`src/rtl/dmc_rx_frame_seq.sv`:
```
// -----------------------------------------------------------------------------
// dmc_rx_frame_seq
//   Per-lane receive-frame sequencer for one DMC decode lane. Waits for the
//   lane FIFO to reach a fill threshold, enables the decoder in clock phase,
//   hunts the sync word, switches to data phase, assembles a DATA_BITS word
//   (first bit in the MSB), reports the frame result and then holds the
//   decoder line reset for GAP_CYCLES cycles so the next frame starts clean.
//
// Ports
//   clk_i, reset        decode clock, asynchronous active-high reset
//   start, abort        arm one frame (IDLE only) / abandon the current frame
//   cfg_timeout         max cycles between bit strobes (0 = no timeout)
//   fifo_level/_threshold  FIFO occupancy gate for decode start
//   dec_*  (inputs)     decoder bit strobe, clock/data-phase bits, early-done
//   dec_enable, dec_clk_or_data, dec_line_rst_n, fifo_clr  decoder controls
//   frame_data, frame_done, frame_status, busy  frame results and status
// -----------------------------------------------------------------------------
module dmc_rx_frame_seq #(
    parameter logic [7:0] SYNC_PATTERN    = 8'b10101100,
    parameter int         SYNC_SEARCH_MAX = 32,
    parameter int         DATA_BITS       = 32,
    parameter int         TIMEOUT_W       = 12,
    parameter int         GAP_CYCLES      = 4
) (
    input  logic                 clk_i,
    input  logic                 reset,
    input  logic                 start,
    input  logic                 abort,
    input  logic [TIMEOUT_W-1:0] cfg_timeout,
    input  logic [5:0]           fifo_level,
    input  logic [4:0]           fifo_threshold,
    input  logic                 dec_bit_stb,
    input  logic                 dec_sync,
    input  logic                 dec_data,
    input  logic                 dec_early_done,
    output logic                 dec_enable,
    output logic                 dec_clk_or_data,
    output logic                 dec_line_rst_n,
    output logic                 fifo_clr,
    output logic [DATA_BITS-1:0] frame_data,
    output logic                 frame_done,
    output logic [1:0]           frame_status,
    output logic                 busy
);

    localparam int SRCH_W = $clog2(SYNC_SEARCH_MAX + 1);
    localparam int BIT_W  = $clog2(DATA_BITS + 1);
    localparam int GAP_W  = $clog2(GAP_CYCLES + 1);

    typedef enum logic [2:0] {IDLE, ARM, SYNC, DATA, DONE, GAP} state_e;
    typedef enum logic [1:0] {ST_OK, ST_NOSYNC, ST_EARLY, ST_TIMEOUT} status_e;

    state_e                state_q,      state_d;
    status_e               status_q,     status_d;
    logic [7:0]            sync_sr_q,    sync_sr_d;
    logic [SRCH_W-1:0]     search_q,     search_d;
    logic [DATA_BITS-1:0]  data_sr_q,    data_sr_d;
    logic [BIT_W-1:0]      bit_cnt_q,    bit_cnt_d;
    logic [TIMEOUT_W-1:0]  tmo_q,        tmo_d;
    logic [GAP_W-1:0]      gap_cnt_q,    gap_cnt_d;
    logic [DATA_BITS-1:0]  frame_data_q, frame_data_d;
    logic                  enable_q,     enable_d;
    logic                  cod_q,        cod_d;
    logic                  line_rst_n_q, line_rst_n_d;
    logic                  fifo_clr_q,   fifo_clr_d;
    logic                  done_q,       done_d;
    logic                  busy_q,       busy_d;

    logic                  fin;
    status_e               fin_code;

    // NOTE: every variable assigned here gets a default first, otherwise a
    // path that skips an assignment would infer a latch. Blocking '=' is
    // correct inside always_comb; the flops below use '<=' only.
    always_comb begin
        state_d      = state_q;
        status_d     = status_q;
        sync_sr_d    = sync_sr_q;
        search_d     = search_q;
        data_sr_d    = data_sr_q;
        bit_cnt_d    = bit_cnt_q;
        tmo_d        = tmo_q;
        gap_cnt_d    = gap_cnt_q;
        frame_data_d = frame_data_q;
        fifo_clr_d   = 1'b0;
        fin          = 1'b0;
        fin_code     = ST_OK;

        case (state_q)
            IDLE: begin
                sync_sr_d = '0;
                search_d  = '0;
                data_sr_d = '0;
                bit_cnt_d = '0;
                tmo_d     = '0;
                if (start) state_d = ARM;
            end
            ARM: begin
                if (fifo_level >= {1'b0, fifo_threshold}) begin
                    state_d = SYNC;
                    tmo_d   = cfg_timeout;
                end
            end
            SYNC: begin
                if (dec_bit_stb) begin
                    sync_sr_d = {sync_sr_q[6:0], dec_sync};
                    search_d  = search_q + 1'b1;
                    tmo_d     = cfg_timeout;
                    // Compare the updated window so the completing strobe
                    // matches in its own cycle; a match on the last allowed
                    // bit still wins over exhaustion.
                    if (sync_sr_d == SYNC_PATTERN) begin
                        state_d   = DATA;
                        bit_cnt_d = '0;
                        data_sr_d = '0;
                    end else if (search_d == SRCH_W'(SYNC_SEARCH_MAX)) begin
                        fin      = 1'b1;
                        fin_code = ST_NOSYNC;
                    end
                end else if (cfg_timeout != '0) begin
                    tmo_d = tmo_q - 1'b1;
                    if (tmo_q <= TIMEOUT_W'(1)) begin
                        fin      = 1'b1;
                        fin_code = ST_TIMEOUT;
                    end
                end
            end
            DATA: begin
                if (dec_bit_stb) begin
                    data_sr_d = {data_sr_q[DATA_BITS-2:0], dec_data};
                    bit_cnt_d = bit_cnt_q + 1'b1;
                    tmo_d     = cfg_timeout;
                end
                // A final strobe beats a coincident early-done.
                if (dec_bit_stb && bit_cnt_d == BIT_W'(DATA_BITS)) begin
                    fin          = 1'b1;
                    fin_code     = ST_OK;
                    frame_data_d = data_sr_d;
                end else if (dec_early_done) begin
                    fin      = 1'b1;
                    fin_code = ST_EARLY;
                end else if (!dec_bit_stb && cfg_timeout != '0) begin
                    tmo_d = tmo_q - 1'b1;
                    if (tmo_q <= TIMEOUT_W'(1)) begin
                        fin      = 1'b1;
                        fin_code = ST_TIMEOUT;
                    end
                end
            end
            DONE: begin
                state_d   = GAP;
                gap_cnt_d = GAP_W'(GAP_CYCLES - 1);
            end
            GAP: begin
                if (gap_cnt_q == '0) state_d = IDLE;
                else                 gap_cnt_d = gap_cnt_q - 1'b1;
            end
            default: state_d = IDLE;
        endcase

        if (fin) begin
            state_d    = DONE;
            status_d   = fin_code;
            fifo_clr_d = (fin_code != ST_OK);
        end

        // Abort outranks everything: drop any result computed this cycle.
        if (abort && state_q != IDLE) begin
            state_d      = GAP;
            gap_cnt_d    = GAP_W'(GAP_CYCLES - 1);
            fifo_clr_d   = 1'b1;
            status_d     = status_q;
            frame_data_d = frame_data_q;
        end

        // Outputs are decoded from the next state so they are registered yet
        // line up with the state they describe.
        enable_d     = (state_d == ARM) || (state_d == SYNC) || (state_d == DATA);
        cod_d        = (state_d == DATA);
        line_rst_n_d = (state_d != IDLE) && (state_d != GAP);
        done_d       = (state_d == DONE);
        busy_d       = (state_d != IDLE);
    end

    always_ff @(posedge clk_i or posedge reset) begin
        if (reset) begin
            state_q      <= IDLE;
            status_q     <= ST_OK;
            sync_sr_q    <= '0;
            search_q     <= '0;
            data_sr_q    <= '0;
            bit_cnt_q    <= '0;
            tmo_q        <= '0;
            gap_cnt_q    <= '0;
            frame_data_q <= '0;
            enable_q     <= 1'b0;
            cod_q        <= 1'b0;
            line_rst_n_q <= 1'b0;
            fifo_clr_q   <= 1'b0;
            done_q       <= 1'b0;
            busy_q       <= 1'b0;
        end else begin
            state_q      <= state_d;
            status_q     <= status_d;
            sync_sr_q    <= sync_sr_d;
            search_q     <= search_d;
            data_sr_q    <= data_sr_d;
            bit_cnt_q    <= bit_cnt_d;
            tmo_q        <= tmo_d;
            gap_cnt_q    <= gap_cnt_d;
            frame_data_q <= frame_data_d;
            enable_q     <= enable_d;
            cod_q        <= cod_d;
            line_rst_n_q <= line_rst_n_d;
            fifo_clr_q   <= fifo_clr_d;
            done_q       <= done_d;
            busy_q       <= busy_d;
        end
    end

    assign dec_enable      = enable_q;
    assign dec_clk_or_data = cod_q;
    assign dec_line_rst_n  = line_rst_n_q;
    assign fifo_clr        = fifo_clr_q;
    assign frame_data      = frame_data_q;
    assign frame_done      = done_q;
    assign frame_status    = status_q;
    assign busy            = busy_q;

endmodule

```
`config.mk`:
```
export PLATFORM = asap7
export DESIGN_NAME = dmc_rx_frame_seq
export DESIGN_NICKNAME = d
export VERILOG_FILES = /design/src/rtl/dmc_rx_frame_seq.sv
export SDC_FILE = /design/constraint.sdc
export NUM_CORES = 1
export LEC_CHECK = 0
export ABC_CLOCK_PERIOD_IN_PS = 370
export BUFFER_PORTS_ARGS = -buffer_cell BUFx2_ASAP7_75t_R
export CAP_MARGIN = 10
export CELL_PAD_IN_SITES_DETAIL_PLACEMENT = 0
export CELL_PAD_IN_SITES_GLOBAL_PLACEMENT = 1
export CORE_UTILIZATION = 40
export CORNER = BC
export DETAILED_ROUTE_END_ITERATION = 6
export GPL_ROUTABILITY_DRIVEN = 0
export PLACE_DENSITY = 0.7
export SYNTH_ARGS = -nofsm -noshare
export SYNTH_HDL_FRONTEND = slang
export SYNTH_SLANG_ARGS = --single-unit
```
`constraint.sdc`:
```
# times in ps, capacitances in fF
create_clock -name clk_i -period 370 [get_ports clk_i]
set_input_delay 18.5 -clock clk_i [delete_from_list [all_inputs] [get_ports clk_i]]
set_output_delay 18.5 -clock clk_i [all_outputs]
set_load 3 [all_outputs]
```
==> flow_summary_export.csv, run 1 <==
group,metric,value,unit
power_and_ir_drop,p_switching,0.402,mW
detailed_routing,dr_wl_m3,817,µm
clocking,clock_path_buffers,2,
global_routing,grt_max_degree,51,
timing,fmax,3560,MHz
timing,clock_skew,4.38,ps
timing,fin_crit_sh,0.760,
floorplan,die_w,16.8,µm
floorplan,start_util,0.407,
detailed_routing,wl_per_cell,1.82,µm
global_routing,grt_first_pass_wirelength,2720,µm
finish,layout-area-overhead-vs-synth,16.0,%
finish,nets,807,
clocking,cts_tree,"done",
timing,rsz0062_at_grt,"no",
worst_setup_path,required,413,ps
job,maxCapViolCount,0,
floorplan,row_count,54,
power_and_ir_drop,p_per_area,9630,nW/µm²
finish,final_cells,888,
timing,slew_headroom,0.552,
place,dp_hpwl,1170,µm
global_routing,grt_pass1_vias,5780,
place,io_buffers,70,
floorplan,boundaryPins,71,
clocking,clock-sinks,109,
timing,setup_tns,0,ps
clocking,clk_latency,51,ps
yosys,avgSynthCellArea,0.148,µm²
power_and_ir_drop,p_leak,48.8,nW
power_and_ir_drop,switching_share,0.411,
detailed_routing,drt_iter0_markers,152,
worst_setup_path,cp-start-kind,"flip-flop",
yosys,synth.area.top_cells,"DFFASRHQNx1, OAI22x1, AO21x1",
timing,hold_violations,0,
clocking,ctsResizeCount,0,
yosys,yosysSeqAreaShare,0.472,
detailed_routing,antenna_left,0,
finish,layout_common_cells,"DFFASRHQNx1, TIEHIx1, BUFx2, INVx1, AO21x1",
yosys,synth_area,87.6,µm²
power_and_ir_drop,ir_drop,3.28,mV
floorplan,fp.dieH,16.8,µm
yosys,netlist.area_leader.share,0.472,
clocking,path_clk_slew,22,ps
worst_setup_path,r2r_cells,6,
clocking,numCtsBuffers,9,
worst_hold_path,hp-class,"input pin to flip-flop",
timing,slew_violations,0,
worst_setup_path,cp.arrival,324,ps
worst_setup_path,path_class,"flip-flop to flip-flop",
detailed_routing,m4_length,104,µm
yosys,yosysUniqueCellTypes,39,
power_and_ir_drop,pwr-share-comb,0.355,
detailed_routing,drc_errors,0,
status,status,"complete, no violations",
worst_setup_path,rrSetupSlack,89,ps
clocking,cts_max_level,3,
yosys,synthCells,590,
finish,post-route-util,0.473,
detailed_routing,via_count,6093,
power_and_ir_drop,sequentialPowerShare,0.393,
detailed_routing,via_per_inst,6.86,
global_routing,grt_usage,0.0720,
timing,worstMarginPinSlew,143,ps
floorplan,dieArea,282,µm²
power_and_ir_drop,power_frac_clock,0.252,
detailed_routing,routed_wirelength,1620,µm
clocking,cts-root-buf,"BUFx4",
worst_setup_path,endpoint_kind,"flip-flop",
power_and_ir_drop,power,0.978,mW
global_routing,grt.overflow.total,0,
yosys,yosysWarnings,1,
floorplan,core-area,215,µm²
detailed_routing,firstDrtPassIters,4,
finish,n_antenna_cell,0,
place,dp.cells,841,
yosys,yosys.area.top_type,"DFFASRHQNx1",
timing,fin_crit,281,ps
yosys,yosys_register_bits,109,
detailed_routing,route.layer.m2.wl,660,µm
power_and_ir_drop,p_int,0.576,mW
timing,setup_viol,0,
finish,drive_above_1_share,0.274,
worst_hold_path,hold_path_depth,5,
worst_setup_path,crit_fanout,13,
## cell families after synthesis
logic type,synth area share
xor gates and xnor gates,0.00400
and+or+nand+nor,0.152
DFF,0.472
buffers and inverters,0.0844
other,0.000500
AOI/OAI and AO/OA,0.288
## through the flow
| step | setup slack [ps] | cell area, µm² | hold WS, ps |
|---|---|---|---|
| 2_1_floorplan | 150 | 92.3 | 20.1 |
| 3_3_place_gp | 104 | 97.5 | 34.1 |
| 3_5_place_dp | 98.1 | 97.5 | 34.3 |
| 4_1_cts | 93.8 | 101 | 0.00806 |
| 5_1_grt | 83.8 | 102 | 0.696 |
| 6_report | 88.8 | 102 | 2.71 |
## cells in the mapped netlist, drive strengths merged
master     number
AO21           57
AO22            1
OA22            1
NOR2           19
NOR3            1
OAI22          44
AND2           13
AOI221          5
AND4            5
AND5            4
AND3           24
DFFASRHQN     109
AO32            5
OA21           18
INV            86
AOI21          11
OA211          40
TIEHI           1
OR3            11
OR5             1
OR2             4
OAI21          12
AO211           1
AOI22           4
OA31            2
XNOR2           2
OR4            12
NAND2          49
BUF            41
AOI211          3
AO31            4
## state kept, by name, summed over array words and instances (netlist names), 2 cells and up
signal,cells
sync_sr_q,7
data_sr_q,32
search_q,6
state_q,3
tmo_q,12
frame_status,2
bit_cnt_q,6
frame_data,32
gap_cnt_q,3
## timing repair
item,CTS,global route
endpoints found under the setup margin,0,0
setup buffers,0,0
hold endpoints to repair,41,1
hold buffers,31,1
## area by class of cell
class	count	area (µm²)
Fill cell	1109	113
Sequential cell	109	41.3
Multi-Input combinational cell	353	38.8
Timing Repair Buffer	108	8.02
Tie cell	109	4.77
Inverter	86	3.78
Tap cell	108	3.15
Clock buffer	13	1.52
Clock inverter	2	0.204
## layer usage
metal / vias to the layer above / GRT usage / share of wire
M7: - / 0 / 0
M6: 0 / 0 / 0
M5: 0 / 0.0151 / 0.020
M4: 38 / 0.0203 / 0.064
M3: 254 / 0.150 / 0.51
M2: 3483 / 0.165 / 0.41
M1: 2318 / - / -
## path summary, 6_finish.rpt
path,start,to
hold reg to reg,gap_cnt_q[2],gap_cnt_q[2]
setup / recovery,state_q[0],tmo_q[1]
setup reg to reg,state_q[0],tmo_q[1]
max in group asynchronous,reset,state_q[1]
hold / removal,dec_data,data_sr_q[0]
min in group asynchronous,reset,tmo_q[10]
## power by group through the flow
stage	Sequential (mW)	Combinational, mW	Clock (mW)
4_1_cts	0.384	0.346	0.252
5_1_grt	0.388	0.363	0.264
3_5_place_dp	0.394	0.338	0
2_1_floorplan	0.371	0.323	0
3_3_place_gp	0.392	0.334	0
6_report	0.384	0.347	0.246
## worst max-delay path, stage by stage (launching register included)
cell	delay (ps)
DFFASRHQNx1	71
INVx1	24
AND3x1	23
NAND2x1	10
OR3x1	47
NAND2x1	75
OAI22x1	15
Note: power is estimated with default switching activity, not from simulation.
==> inputs of run 2 (changes only) <==
ABC_CLOCK_PERIOD_IN_PS = 274   (was 370)
clock period = 274 ps   (was 370 ps; I/O delays follow)
==> run 2 against run 1 <==
- the run now ends with hold timing unresolved
- power is 39% higher
- design area rose by 1.4%
- combinational power grew 40%
- cell count up 1.6%
- clock power grew 46%
- critical path depth rose by 1
- register-to-register slack got worse by 63 ps
- maximum frequency increased by 13%
- die area unchanged
- via count rose by 0.84%
- sequential power is 34% higher
- first-iteration DRC count down 33%
- critical endpoint is now tmo_q[11]
- largest cell class unchanged
- highest routed layer unchanged
==> flow_summary_export.csv, run 2 (same netlist as run 1, synthesis figures left out) <==
group,metric,value,unit
status,status,"finished, violations left",
status,violations,"hold timing",
worst_setup_path,timing.rr.end,"tmo_q[11]",
job,maxCapViolCount,0,
clocking,cts-root-buf,"BUFx4",
global_routing,m3_usage,0.152,
detailed_routing,via_per_inst,6.81,
detailed_routing,antenna_left,0,
timing,hold_violations,4,
worst_setup_path,path_delay_family,"compound AO/OA/AOI/OAI gates",
floorplan,die_w,16.8,µm
power_and_ir_drop,power,1.36,mW
global_routing,grtUsagem4,0.0171,
floorplan,fp.dieH,16.8,µm
worst_setup_path,max_stage_delay,62,ps
worst_setup_path,crit_buf_inv,2,
timing,slew_headroom,0.101,
worst_setup_path,cp.arrival,287,ps
detailed_routing,routed_wirelength,1630,µm
detailed_routing,drc_errors,0,
power_and_ir_drop,p_leak,51.0,nW
detailed_routing,via_count,6144,
clocking,clk_latency,51,ps
clocking,cts_tree,"done",
worst_setup_path,crit_fanout,10,
timing,fin_ws,25.4,ps
floorplan,dieArea,282,µm²
detailed_routing,m4_length,109,µm
worst_setup_path,r2r_start,"state_q[1]",
finish,n_antenna_cell,0,
global_routing,use_m2,0.159,
worst_setup_path,cp_common_cell,"AND3x1",
floorplan,boundaryPins,71,
place,io_buffers,70,
worst_setup_path,slowest_stage,"DFFASRHQNx1",
global_routing,grt.overflow.total,0,
detailed_routing,dr_wl_m3,841,µm
worst_hold_path,hp-class,"input pin to asynchronous set/reset pin",
finish,nets,820,
worst_setup_path,rrSetupSlack,25,ps
detailed_routing,drt_iter0_markers,102,
power_and_ir_drop,p_per_area,13200,nW/µm²
timing,setup_tns,0,ps
clocking,numCtsBuffers,9,
worst_setup_path,cp-start-kind,"flip-flop",
timing,setup_viol,0,
worst_setup_path,path_class,"flip-flop to flip-flop",
clocking,clock_path_buffers,2,
timing,fin_crit_sh,0.907,
global_routing,grt_pass1_vias,5748,
place,dpl_worst_slack,37.5,ps
timing,fmax,4020,MHz
finish,drive_above_1_share,0.287,
finish,layout_common_cells,"DFFASRHQNx1, TIEHIx1, BUFx2, INVx1, AO21x1",
worst_setup_path,required,312,ps
detailed_routing,firstDrtPassIters,3,
detailed_routing,route.layer.m2.wl,645,µm
worst_setup_path,r2r_cells,7,
timing,slew_violations,0,
global_routing,grt_first_pass_wirelength,2700,µm
floorplan,core-area,215,µm²
floorplan,start_util,0.407,
timing,rsz0062_at_grt,"no",
finish,layout-area-overhead-vs-synth,17.6,%
clocking,path_clk_slew,23,ps
clocking,cts_max_level,3,
global_routing,grt.busiest_layer,"M2",
floorplan,row_count,54,
timing,clock_skew,4.19,ps
global_routing,grt_max_degree,110,
clocking,clock-sinks,109,
timing,hold_ws,-12.8,ps
worst_setup_path,path_cells,"INVx1, AND3x1, AO21x1, AND3x1, AOI221x1, BUFx2, OAI22x1",
global_routing,grt_usage,0.0716,
place,dp_hpwl,1160,µm
timing,fin_crit,249,ps
detailed_routing,wl_per_cell,1.81,µm
worst_setup_path,endpoint_kind,"flip-flop",
power_and_ir_drop,ir_drop,3.96,mV
timing,worstMarginPinSlew,288,ps
finish,fill_cells,1138,
run 2: cell count changes in the layout (fill, tap and decap cells not counted), sizes merged:
cell  previous run  this run
INV             88        89
BUF            121       134
run 2: per-stage QoR:
step,hold WS (ps),utilization,cells,cell area (µm²)
2_1_floorplan,15.3,-,698,92.3
3_3_place_gp,28.5,0.458,849,98.4
3_5_place_dp,28.6,0.458,849,98.4
4_1_cts,0.597,0.479,902,103
5_1_grt,0.669,0.479,902,103
6_report,-12.8,0.479,902,103
run 2: per-layer routing:
layer,vias to the layer above,share of wire
M4,41,0.067
M1,2345,-
M7,-,0
M3,274,0.52
M5,0,0.021
M6,0,0
M2,3484,0.40
run 2: area by class of cell:
cell class	count	area (µm²)	area share
inverters	86	3.78	0.0367
flip-flops and latches	109	41.3	0.401
repair buffers	121	9.26	0.0899
tie cells	109	4.77	0.0463
clock inverters	3	0.277	0.00269
well taps	108	3.15	0.0306
multi-input cells	353	38.8	0.377
clock buffers	13	1.63	0.0159
run 2: worst max-delay path by stage:
stage                           from           end  slack, ps  cells after the start
after detailed placement  state_q[0]      tmo_q[5]         38                      6
after global routing      state_q[1]      tmo_q[8]         20                      7
final                     state_q[1]     tmo_q[11]         25                      7
after floorplan                reset  bit_cnt_q[0]         59                      1
after global placement    state_q[0]     tmo_q[10]         39                      6
after CTS                 state_q[1]      tmo_q[8]         28                      7
run 2: where the power goes:
part	switching (mW)	internal, mW	total, mW
sequential	0.0768	0.437	0.514
clock	0.201	0.157	0.358
combinational	0.272	0.214	0.486
run 2: what timing repair did:
| item | in CTS | in global routing |
|---|---|---|
| setup buffers | 0 | 0 |
| hold buffers | 37 | 0 |
| resized for setup | 0 | 0 |
| endpoints found under the hold margin | 36 | 0 |
run 2: worst reg2reg max path, stage by stage (launching register included):
cell and delay, ps:
DFFASRHQNx1 62, INVx1 29, AND3x1 30, AO21x1 41, AND3x1 33, AOI221x1 14
BUFx2 19, OAI22x1 10
==> inputs of run 3 (changes only) <==
GPL_TIMING_DRIVEN = 0   (was default)
==> run 3 against run 2 <==
- the run now ends clean
- via count increased by 2.4%
- sequential cell count stayed put
- sequential share of layout area decreased by 1.4 points
- die area is the same
- clock power down 3%
- cell count increased by 3.9%
- power is 0.80% higher
- register-to-register slack improved by 8 ps
- clock skew increased by 0.18 ps
- non-clock buffer count is 35 higher
- count of clock-buffer cells in the layout is 2 lower
==> flow_summary_export.csv, run 3 (same netlist as run 1, synthesis figures left out) <==
group,metric,value,unit
place,io_buffers,70,
detailed_routing,drt_iter0_markers,123,
timing,worstMarginPinSlew,65.3,ps
floorplan,dieArea,282,µm²
place,dp_hpwl,1300,µm
timing,hold_ws,2.06,ps
finish,n_antenna_cell,0,
worst_setup_path,crit_fanout,6,
status,status,"complete, no violations",
detailed_routing,firstDrtPassIters,3,
finish,drive_above_1_share,0.317,
power_and_ir_drop,switching_share,0.412,
worst_setup_path,path_class,"flip-flop to flip-flop",
global_routing,grt.overflow.total,0,
floorplan,boundaryPins,71,
timing,fin_crit,241,ps
worst_setup_path,max_stage_delay,60,ps
floorplan,start_util,0.407,
worst_setup_path,slowest_stage,"DFFASRHQNx1",
finish,fill_cells,1147,
power_and_ir_drop,sequentialPowerShare,0.361,
worst_hold_path,hold_start,"cfg_timeout[10]",
global_routing,grt_first_pass_wirelength,2850,µm
timing,slew_violations,0,
clocking,clock_path_buffers,2,
clocking,clk_latency,52,ps
timing,setup_tns,0,ps
worst_setup_path,cp_common_cell,"AND3x1",
worst_setup_path,timing.rr.end,"tmo_q[8]",
worst_setup_path,crit_buf_inv,1,
timing,setup_viol,0,
finish,layout_commonest_cell,"BUFx2",
worst_setup_path,r2r_start,"tmo_q[0]",
clocking,clock-sinks,109,
clocking,cts_tree,"done",
clocking,post_cts.repair.setup_buffers,0,
worst_setup_path,path_delay_family,"simple AND/OR/NAND/NOR gates",
detailed_routing,antenna_left,0,
clocking,ctsResizeCount,0,
global_routing,grt_max_degree,42,
worst_setup_path,path_cells,"AND3x1, AND4x1, AND2x2, AND3x1, AOI221x1, BUFx2, OAI22x1",
detailed_routing,routed_wirelength,1750,µm
worst_setup_path,required,312,ps
worst_setup_path,r2r_cells,7,
finish,multi_input_area,38.8,µm²
worst_setup_path,cp.arrival,279,ps
finish,layout-area-overhead-vs-synth,22.0,%
clocking,numCtsBuffers,9,
timing,fin_crit_sh,0.879,
power_and_ir_drop,ir_drop,5.06,mV
worst_setup_path,endpoint_kind,"flip-flop",
worst_setup_path,worst-path-stages,7,
clocking,cts-root-buf,"BUFx4",
finish,area.sequential,41.3,µm²
clocking,path_clk_slew,25,ps
timing,clock_skew,4.38,ps
timing,fmax,4150,MHz
worst_setup_path,cp-start-kind,"flip-flop",
timing,slew_headroom,0.796,
clocking,cts_max_level,3,
power_and_ir_drop,pwr-share-comb,0.386,
floorplan,core-area,215,µm²
floorplan,fp.dieH,16.8,µm
floorplan,row_count,54,
timing,hold_violations,0,
timing,rsz0062_at_grt,"no",
detailed_routing,via_per_inst,6.72,
global_routing,grt_pass1_vias,5896,
worst_hold_path,hp-class,"input pin to flip-flop",
power_and_ir_drop,p_switching,0.564,mW
finish,nets,855,
detailed_routing,wl_per_cell,1.87,µm
power_and_ir_drop,power_frac_clock,0.253,
detailed_routing,via_count,6294,
power_and_ir_drop,p_leak,54.7,nW
power_and_ir_drop,p_int,0.804,mW
detailed_routing,drc_errors,0,
worst_hold_path,hold_path_depth,5,
worst_hold_path,hold-path-endpoint,"tmo_q[10]",
power_and_ir_drop,power,1.37,mW
job,maxCapViolCount,0,
worst_setup_path,rrSetupSlack,33,ps
finish,layout_common_cells,"BUFx2, DFFASRHQNx1, TIEHIx1, INVx1, AO21x1",
clocking,hold_buffers,42,
power_and_ir_drop,p_per_area,12800,nW/µm²
floorplan,die_w,16.8,µm
global_routing,grt_usage,0.0768,
==> run 3: cell count changes in the layout (fill, tap and decap cells not counted), sizes merged <==
cell     change
BUF         +33
CKINVDC      +2
==> run 3: how the worst max path moves through the flow <==
stage | endpoint | startpoint | slack, ps
after floorplan | bit_cnt_q[0] | reset | 59
after global placement | gap_cnt_q[2] | reset | -8
after detailed placement | tmo_q[8] | tmo_q[0] | 52
after CTS | tmo_q[8] | tmo_q[0] | 37
after global routing | tmo_q[8] | tmo_q[0] | 28
final | tmo_q[8] | tmo_q[0] | 33
==> run 3: tightest hold or removal path, delay by kind of cell <==
family,cells,cell delay (ps)
buffers and inverters,3,36
AO/OA/AOI/OAI,2,18
==> run 3: stage by stage <==
| step | util | area [µm²] | instances | setup WS, ps |
|---|---|---|---|---|
| 2_1_floorplan | - | 92.3 | 698 | 59.2 |
| 6_report | 0.497 | 107 | 937 | 33.1 |
| 3_5_place_dp | 0.472 | 102 | 879 | 51.7 |
| 5_1_grt | 0.497 | 107 | 937 | 28.4 |
| 4_1_cts | 0.497 | 107 | 937 | 36.5 |
| 3_3_place_gp | 0.468 | 101 | 876 | -7.60 |
==> run 3: final cells by class <==
class	count	share of cell area
plain buffers	41	0.0340
clock buffers	11	0.0124
clock inverters	5	0.00833
inverters	86	0.0354
multi-input cells	353	0.363
flip-flops and latches	109	0.387
well taps	108	0.0295
tie cells	109	0.0446
repair buffers	115	0.0855
==> run 3: power by group through the flow <==
stage / clock, mW / sequential (mW) / combinational, mW
6_report: 0.346 / 0.494 / 0.529
5_1_grt: 0.370 / 0.498 / 0.550
4_1_cts: 0.354 / 0.494 / 0.528
3_5_place_dp: 0 / 0.507 / 0.511
3_3_place_gp: 0 / 0.508 / 0.502
2_1_floorplan: 0 / 0.501 / 0.436
==> run 3: routing by layer <==
| metal | vias to the layer above | global-route usage | routed length, µm |
|---|---|---|---|
| M2 | 3569 | 0.170 | 673 |
| M3 | 279 | 0.165 | 926 |
| M7 | - | 0 | 0 |
| M5 | 0 | 0.0151 | 29 |
| M4 | 32 | 0.0225 | 123 |
| M1 | 2414 | - | - |
| M6 | 0 | 0 | 0 |
